**src/rtl/cpu_types_pkg.sv**
```systemverilog
// Shared CPU types: RAM handshake state, data word and the
// memory-arbiter state encoding.
package cpu_types_pkg;

    localparam int WORD_W = 32;

    typedef logic [WORD_W-1:0] word_t;

    typedef enum logic [1:0] {
        FREE   = 2'd0,
        BUSY   = 2'd1,
        ACCESS = 2'd2,
        ERROR  = 2'd3
    } ramstate_t;

    typedef enum logic [2:0] {
        IDLE  = 3'd0,
        DACC  = 3'd1,
        IACC  = 3'd2,
        DONE  = 3'd3,
        FAULT = 3'd4
    } arb_state_t;

endpackage

```
**src/rtl/mem_arbiter.sv**
```systemverilog
// Instruction/data arbiter for the single-ported RAM: data-first
// grants with fetch anti-starvation and a hung-access timeout.
module mem_arbiter
    import cpu_types_pkg::*;
#(
    parameter int TIMEOUT = 15
) (
    input  logic      CLK,
    input  logic      RST,
    input  logic      iREN,
    input  word_t     iaddr,
    input  logic      dREN,
    input  logic      dWEN,
    input  word_t     daddr,
    input  word_t     dstore,
    output logic      ihit,
    output logic      dhit,
    output word_t     iload,
    output word_t     dload,
    output logic      ramREN,
    output logic      ramWEN,
    output word_t     ramaddr,
    output word_t     ramstore,
    input  word_t     ramload,
    input  ramstate_t ramstate,
    output logic      merr
);

    localparam int CW = $clog2(TIMEOUT + 1);
    localparam logic [CW-1:0] TMAX  = CW'(TIMEOUT);
    localparam logic [CW-1:0] TLAST = CW'(TIMEOUT - 1);

    arb_state_t    state;
    logic          ifavor;
    logic [CW-1:0] cnt;

    always_ff @(posedge CLK or posedge RST) begin
        if (RST) begin
            state    <= IDLE;
            ifavor   <= 1'b0;
            cnt      <= '0;
            ihit     <= 1'b0;
            dhit     <= 1'b0;
            iload    <= '0;
            dload    <= '0;
            ramREN   <= 1'b0;
            ramWEN   <= 1'b0;
            ramaddr  <= '0;
            ramstore <= '0;
            merr     <= 1'b0;
        end else begin
            ihit <= 1'b0;
            dhit <= 1'b0;
            unique case (state)
                IDLE: begin
                    // A pending fetch that lost to a data access wins next
                    if ((ifavor && iREN) || (iREN && !dREN && !dWEN)) begin
                        state    <= IACC;
                        ifavor   <= 1'b0;
                        cnt      <= '0;
                        ramREN   <= 1'b1;
                        ramWEN   <= 1'b0;
                        ramaddr  <= iaddr;
                        ramstore <= '0;
                    end else if (dREN || dWEN) begin
                        state    <= DACC;
                        cnt      <= '0;
                        ramREN   <= !dWEN;
                        ramWEN   <= dWEN;
                        ramaddr  <= daddr;
                        ramstore <= dWEN ? dstore : '0;
                    end
                end
                DACC, IACC: begin
                    if (ramstate == ERROR) begin
                        state    <= FAULT;
                        merr     <= 1'b1;
                        ramREN   <= 1'b0;
                        ramWEN   <= 1'b0;
                        ramaddr  <= '0;
                        ramstore <= '0;
                    end else if (ramstate == ACCESS) begin
                        state    <= DONE;
                        ramREN   <= 1'b0;
                        ramWEN   <= 1'b0;
                        ramaddr  <= '0;
                        ramstore <= '0;
                        if (state == IACC) begin
                            ihit  <= 1'b1;
                            iload <= ramload;
                        end else begin
                            dhit <= 1'b1;
                            if (ramREN)
                                dload <= ramload;
                            if (iREN)
                                ifavor <= 1'b1;
                        end
                    end else begin
                        if (cnt != TMAX)
                            cnt <= cnt + 1'b1;
                        if (cnt == TLAST) begin
                            state    <= FAULT;
                            merr     <= 1'b1;
                            ramREN   <= 1'b0;
                            ramWEN   <= 1'b0;
                            ramaddr  <= '0;
                            ramstore <= '0;
                        end
                    end
                end
                DONE: begin
                    state <= IDLE;
                end
                FAULT: begin
                    state    <= FAULT;
                    merr     <= 1'b1;
                    ramREN   <= 1'b0;
                    ramWEN   <= 1'b0;
                    ramaddr  <= '0;
                    ramstore <= '0;
                end
                default: begin
                    state <= IDLE;
                end
            endcase
        end
    end

endmodule

```
**config.mk**
```make
export PLATFORM = ihp-sg13g2
export DESIGN_NAME = mem_arbiter
export DESIGN_NICKNAME = d
export VERILOG_FILES = /design/src/rtl/cpu_types_pkg.sv /design/src/rtl/mem_arbiter.sv
export SDC_FILE = /design/constraint.sdc
export NUM_CORES = 1
export LEC_CHECK = 0
export BUFFER_PORTS_ARGS = -buffer_cell sg13g2_buf_2
export CORE_MARGIN = 20
export CORE_UTILIZATION = 54
export CTS_BUF_LIST = sg13g2_buf_4
export CTS_CLUSTER_SIZE = 4
export DETAILED_ROUTE_END_ITERATION = 10
export HOLD_SLACK_MARGIN = 0.06
export PLACE_DENSITY = 0.92
export SYNTH_ARGS = -nofsm -noshare
export SYNTH_HDL_FRONTEND = slang
export SYNTH_SLANG_ARGS = --single-unit
```
**constraint.sdc**
```tcl
create_clock -name CLK -period 9.9 [get_ports CLK]
set_clock_uncertainty 0.15 [all_clocks]
set_input_delay 1.98 -clock CLK [delete_from_list [all_inputs] [get_ports CLK]]
set_output_delay 1.98 -clock CLK [all_outputs]
set_load 0.005 [all_outputs]
```
==> results of run 1 <==
==> report_power, final <==
part / switching, mW / total [mW] / internal, mW
sequential: 0.0958 / 1.22 / 1.13
clock: 0.148 / 0.333 / 0.184
combinational: 0.339 / 0.746 / 0.407
==> worst max-delay path, delay by kind of cell <==
family | cells | cell delay [ps]
AND/OR/NAND/NOR | 2 | 610
buffers and inverters | 3 | 660
multiplexers | 1 | 220
==> state kept, by name (all words and copies together) (netlist names) <==
signal and flops:
state 3, ramaddr 32, merr 1, ihit 1
ifavor 1, ramREN 1, ramWEN 1, ramstore 32
cnt 4, dhit 1, dload 32, iload 32
==> synth_stat cells, drive strengths merged <==
library cell	n
dfrbpq	141
mux2	133
buf	53
and2	38
inv	37
nor3	37
o21ai	37
a21oi	35
a22oi	35
nor2b	35
nor2	8
a21o	7
nand2	4
nand2b	4
nand4	4
or2	3
a221oi	2
nand3b	2
nor4	2
and3	1
nand3	1
or4	1
xnor2	1
xor2	1
==> area by class of cell <==
cell class	count	area, sq um	share of cell area, %
Sequential cell	141	6910	43.6
Timing Repair Buffer	353	3050	19.2
Inverter	37	207	1.31
Clock inverter	13	70.8	0.447
Multi-Input combinational cell	391	4900	30.9
Clock buffer	49	711	4.49
==> through the flow <==
step	utilization [%]	std cells	setup slack, ps
final	68.0	984	6530
after global routing	68.0	984	6440
after CTS	68.0	984	6540
after detailed placement	64.7	922	6140
after global placement	64.7	922	6200
after floorplan	-	622	5160
==> metal layers <==
metal / vias to the layer above / global-route usage, %
Metal5: - / 0
Metal4: 0 / 1.03
Metal3: 244 / 13.7
Metal2: 2769 / 29.8
Metal1: 2997 / -
==> logic make-up after synthesis <==
| kind of cell | after synthesis |
|---|---|
| DFF | 141 |
| and+or+nand+nor | 140 |
| buffers and inverters | 90 |
| muxes | 133 |
| AOI/OAI and AO/OA | 116 |
| xor gates and xnor gates | 2 |
==> worst min-delay path by stage <==
stage,start,to,slack (ps),cells past startpoint
floorplan,merr,merr,150,1
global route,dload[29],dload[29],170,1
CTS,merr,merr,160,1
finish,merr,merr,160,1
global placement,merr,merr,150,1
detailed placement,merr,merr,150,1
==> impl_metrics.py, run 1 <==
metrics = {
    "clocking": {
        "clock-root-buffer": "buf_4",
        "cts_htree_levels": 5,
        "hold_fix_buffers_at_cts": 0,
        "clk_pin_slew_worst_paths_ps": 40,
        "worstSkewPairLatency_ps": 380,
        "numCtsBuffers": 49,
        "clock_tree_from_tritoncts": "built",
        "postCtsSetupBuffers": 0,
        "cts.path.max_buffers": 3,
        "post_cts_resize_count": 0,
        "numClockSinks": 141,
    },
    "place": {
        "hpwlAfterDp_mm": 24.5,
        "numPortBuffers": 267,
        "place_area_sq_um": 15100,
        "globalplace.congestion": 0.608,
    },
    "route": {
        "vias": 6010,
        "metal4_length_mm": 2.07,
        "postRouteWirelength_mm": 30.5,
        "wl_per_cell_um": 31.0,
        "detail_route.drc_violations": 0,
        "detailedRoute.firstPassIterationCount": 5,
        "antenna_violating_nets_left": 0,
        "via_per_inst": 6.11,
        "metal2Wirelength_mm": 17.2,
        "drtIter0Drc": 380,
        "highest_signal_layer_in_the_routed_design": "Metal4",
        "dr_wl_metal3_mm": 11.2,
    },
    "setup_path": {
        "critPathLaunchType": "input port",
        "worst_path_max_delay_cell": "nor3_1",
        "worst-path-max-fanout": 8,
        "r2r_start": "state[2]",
        "timing.critical_path.mode_cell": "buf_1",
        "critical_path.endpoint_type": "register",
        "slowest_stage_delay_on_critical_path_ps": 490,
        "timing.critical_path.cells": "buf_2 -> nand2b_2 -> nor3_1 -> buf_1 -> buf_1 -> mux2_1",
        "worst-setup-path-type": "input port to register",
        "ff2ff_path_depth": 5,
        "reg2reg_slack_ps": 7870,
        "worst_setup_path_startpoint": "ramstate[0]",
        "worst_ep_required_time_ps": 10010,
        "endpoint": "iload[25]",
        "worst_r2r_endpoint": "iload[25]",
        "cp_arrival_ps": 3480,
    },
    "global_routing": {
        "grt_first_pass_wirelength_mm": 45.4,
        "grt_start_max_net_pins": 17,
        "antenna_found_initial": 0,
        "global_route.overflow_total": 0,
        "grt_usage_pct": 10.6,
        "first_global_vias": 5948,
    },
    "power": {
        "power.density_cell_area_nw_per_um2": 145,
        "max-vdd-ir-drop_mv": 1.43,
        "totalPowerFinal_mw": 2.30,
        "leakagePower_nw": 585,
    },
    "logic_synthesis": {
        "synth_sequential_area_ratio_pct": 53.6,
        "synth.cell_area_sq_um": 12900,
        "synth_fp_nets": 757,
        "muxShareOfSynthArea_pct": 18.7,
        "number_of_library_cell_types_mapped_by_synthesis": 35,
        "fraction_of_the_mapped_netlist_area_in_compound_gates_pct": 8.95,
        "syn-mean-instance-area_sq_um": 20.7,
        "main_combinational_cell_family_by_area_after_synthesis": "multiplexers",
        "synth_area_leader_cell": "dfrbpq_1",
        "synthTopCellsByArea": "dfrbpq_1 54%, mux2_1 19%, a22oi_1 2.9%",
        "synth-simple-area-share_pct": 10.2,
        "postSynthCellCount": 622,
        "ys_seq_elements": 141,
        "synth_xor_area_share_pct": 0.225,
        "netlist.area_leader.share_pct": 53.6,
        "number_of_warnings_reported_in_the_yosys_synthesis_log": 1,
    },
    "final_layout": {
        "layout_common_cells": "267 x buf_2, 141 x dfrbpq_1, 133 x mux2_1",
        "final_net_count": 1108,
        "fillers": 1049,
        "drive_above_1_share_pct": 33.0,
        "commonest_non_fill_non_tap_cell_in_the_layout": "buf_2",
        "finish.instance_area_sq_um": 15800,
        "syn2layout_area_growth_pct": 23.0,
        "insertedDiodeCount": 0,
    },
    "flow_run": {
        "maxCapViolations": 0,
    },
    "sta": {
        "fmaxAchievable_ghz": 0.297,
        "post-route-min-period_ps": 3370,
        "report.final.setup_viol": 0,
        "fin_setup_tns_ps": 0,
        "fanout_violations": 1,
        "timing.max_slew.rel_slack_pct": 75.9,
        "finalHoldViolations": 0,
        "hold-worst-slack_ps": 164,
        "min_period_over_period_pct": 34.0,
        "timing_max_transition_violations_final": 0,
        "unrepaired_setup_endpoints_after_global_routing": "false",
        "worst_slew_pin_slew_ps": 604,
    },
    "min_path": {
        "hold_path.class": "register to register",
    },
    "floorplan": {
        "die_y_um": 194,
        "floorplan.die_area_sq_um": 37800,
        "placement_rows": 40,
        "tapcell.inserted": 0,
        "die_width_um": 194,
        "floorplan.core_area_sq_um": 23300,
        "ios": 268,
        "initial_core_util_pct": 55.3,
    },
    "run_status": {
        "violations": "max-fanout violations",
        "run_status": "complete, but fails checks",
    },
}
No activity file was read; power rests on OpenSTA's default activity.
==> run 2, diff against run 1 <==
- CORE_UTILIZATION: 54 -> 53
- PLACE_DENSITY: 0.92 -> 0.9
- clock period: 9.9 -> 3.5 ns (I/O delays scaled with it)
==> run 2 against run 1 <==
The flow still finishes with violations (max-fanout violations); via count is 2.0% lower; non-clock buffer count is 2 higher; routed wire length fell by 1.8%; design area is 0.11% higher; total power grew to 2.8 times the previous value; cell count up 0.20%; sequential share of layout area is essentially flat; utilization decreased by 0.55 points; die area up 1.5%; count of clock-buffer cells in the layout did not move; critical path type is now register to register; critical endpoint is now ramstore[18].
==> impl_metrics.py, run 2 (synthesized netlist as in run 1, its figures left out) <==
metrics = {
    "setup_path": {
        "cp_arrival_ps": 2000,
        "worst_path_max_delay_cell": "dfrbpq_1",
        "worst_ep_required_time_ps": 3610,
        "slowest_stage_delay_on_critical_path_ps": 280,
        "critical_path.endpoint_type": "register",
        "worst-setup-path-type": "register to register",
        "timing.critical_path.cells": "buf_1 -> xor2_1 -> mux2_1 -> buf_1 -> buf_1 -> buf_1 -> nor3_1 -> mux2_1",
        "critPathLaunchType": "register",
        "critical_path_buf_inv_count": 4,
        "worst-path-max-fanout": 8,
        "timing.critical_path.mode_cell": "buf_1",
        "cpLargestDelayFamily": "buffers and inverters",
    },
    "route": {
        "wl_per_cell_um": 30.3,
        "detail_route.drc_violations": 0,
        "vias": 5891,
        "antenna_violating_nets_left": 0,
        "drtIter0Drc": 487,
        "via_per_inst": 5.97,
        "postRouteWirelength_mm": 29.9,
        "detailedRoute.firstPassIterationCount": 5,
    },
    "clocking": {
        "postCtsSetupBuffers": 0,
        "worstSkewPairLatency_ps": 390,
        "clock-root-buffer": "buf_4",
        "hold_fix_buffers_at_cts": 0,
        "numClockSinks": 141,
        "numCtsBuffers": 49,
        "cts.path.max_buffers": 3,
        "cts_htree_levels": 5,
        "clock_tree_from_tritoncts": "built",
        "post_cts_resize_count": 0,
        "clk_pin_slew_worst_paths_ps": 40,
    },
    "floorplan": {
        "placement_rows": 40,
        "floorplan.core_area_sq_um": 23500,
        "tapcell.inserted": 0,
        "floorplan.die_area_sq_um": 38400,
        "initial_core_util_pct": 54.8,
        "die_y_um": 196,
        "die_width_um": 196,
        "ios": 268,
    },
    "sta": {
        "min_period_over_period_pct": 53.9,
        "worst_slew_pin_slew_ps": 469,
        "post-route-min-period_ps": 1890,
        "fin_setup_tns_ps": 0,
        "fmaxAchievable_ghz": 0.530,
        "finalHoldViolations": 0,
        "timing.max_slew.rel_slack_pct": 81.3,
        "timing_max_transition_violations_final": 0,
        "report.final.setup_viol": 0,
        "unrepaired_setup_endpoints_after_global_routing": "false",
        "fanout_violations": 1,
    },
    "flow_run": {
        "maxCapViolations": 0,
    },
    "global_routing": {
        "grt_first_pass_wirelength_mm": 44.7,
        "global_route.overflow_total": 0,
        "grt_start_max_net_pins": 17,
        "grt_usage_pct": 10.3,
        "first_global_vias": 5962,
        "antenna_found_initial": 0,
    },
    "run_status": {
        "violations": "max-fanout violations",
        "run_status": "complete, but fails checks",
    },
    "place": {
        "globalplace.congestion": 0.587,
        "place_area_sq_um": 15100,
        "hpwlAfterDp_mm": 24.4,
        "numPortBuffers": 267,
    },
    "power": {
        "power.density_cell_area_nw_per_um2": 408,
        "max-vdd-ir-drop_mv": 5.19,
        "totalPowerFinal_mw": 6.48,
        "leakagePower_nw": 589,
    },
    "final_layout": {
        "drive_above_1_share_pct": 33.2,
        "final_net_count": 1110,
        "finish.instance_area_sq_um": 15900,
        "insertedDiodeCount": 0,
        "commonest_non_fill_non_tap_cell_in_the_layout": "buf_2",
        "syn2layout_area_growth_pct": 23.1,
        "layout_common_cells": "269 x buf_2, 141 x dfrbpq_1, 133 x mux2_1",
    },
    "min_path": {
        "hold_path.class": "register to register",
    },
}
## run 2: area by class of cell
| class | instances | area [sq um] |
|---|---|---|
| clock inverters | 13 | 70.8 |
| multi-input cells | 391 | 4900 |
| clock buffers | 49 | 711 |
| flip-flops and latches | 141 | 6910 |
| fillers | 1103 | 7650 |
| inverters | 37 | 207 |
| repair buffers | 355 | 3060 |
## run 2: worst paths after layout
kind / start / end / slack [ps] / cells past startpoint
setup / recovery: state[2] / ramstore[18] / 1610 / 8
hold / removal: merr / merr / 160 / 1
setup reg to reg: state[2] / ramstore[18] / 1610 / 8
hold reg to reg: merr / merr / 160 / 1
max in group asynchronous: RST / ifavor / 1910 / 5
min in group asynchronous: RST / ramstore[22] / 550 / 2
## run 2: per-stage QoR
stage	cells	hold slack, ps	setup slack [ps]	util [%]
after floorplan	622	145	36.2	-
after global placement	924	158	1330	64.1
after detailed placement	924	154	1280	64.1
after CTS	986	169	1600	67.5
after global routing	986	177	1440	67.5
final	986	164	1610	67.5
## run 2: power breakdown
group | internal [mW] | switching (mW)
combinational | 1.15 | 0.943
sequential | 3.19 | 0.263
clock | 0.521 | 0.415
total | 4.86 | 1.62
## run 2: layer usage
| metal | wire [um] | global-route usage, % |
|---|---|---|
| Metal4 | 1220 | 0.345 |
| Metal5 | 26 | 0 |
| Metal2 | 17400 | 28.6 |
| Metal3 | 11200 | 13.9 |
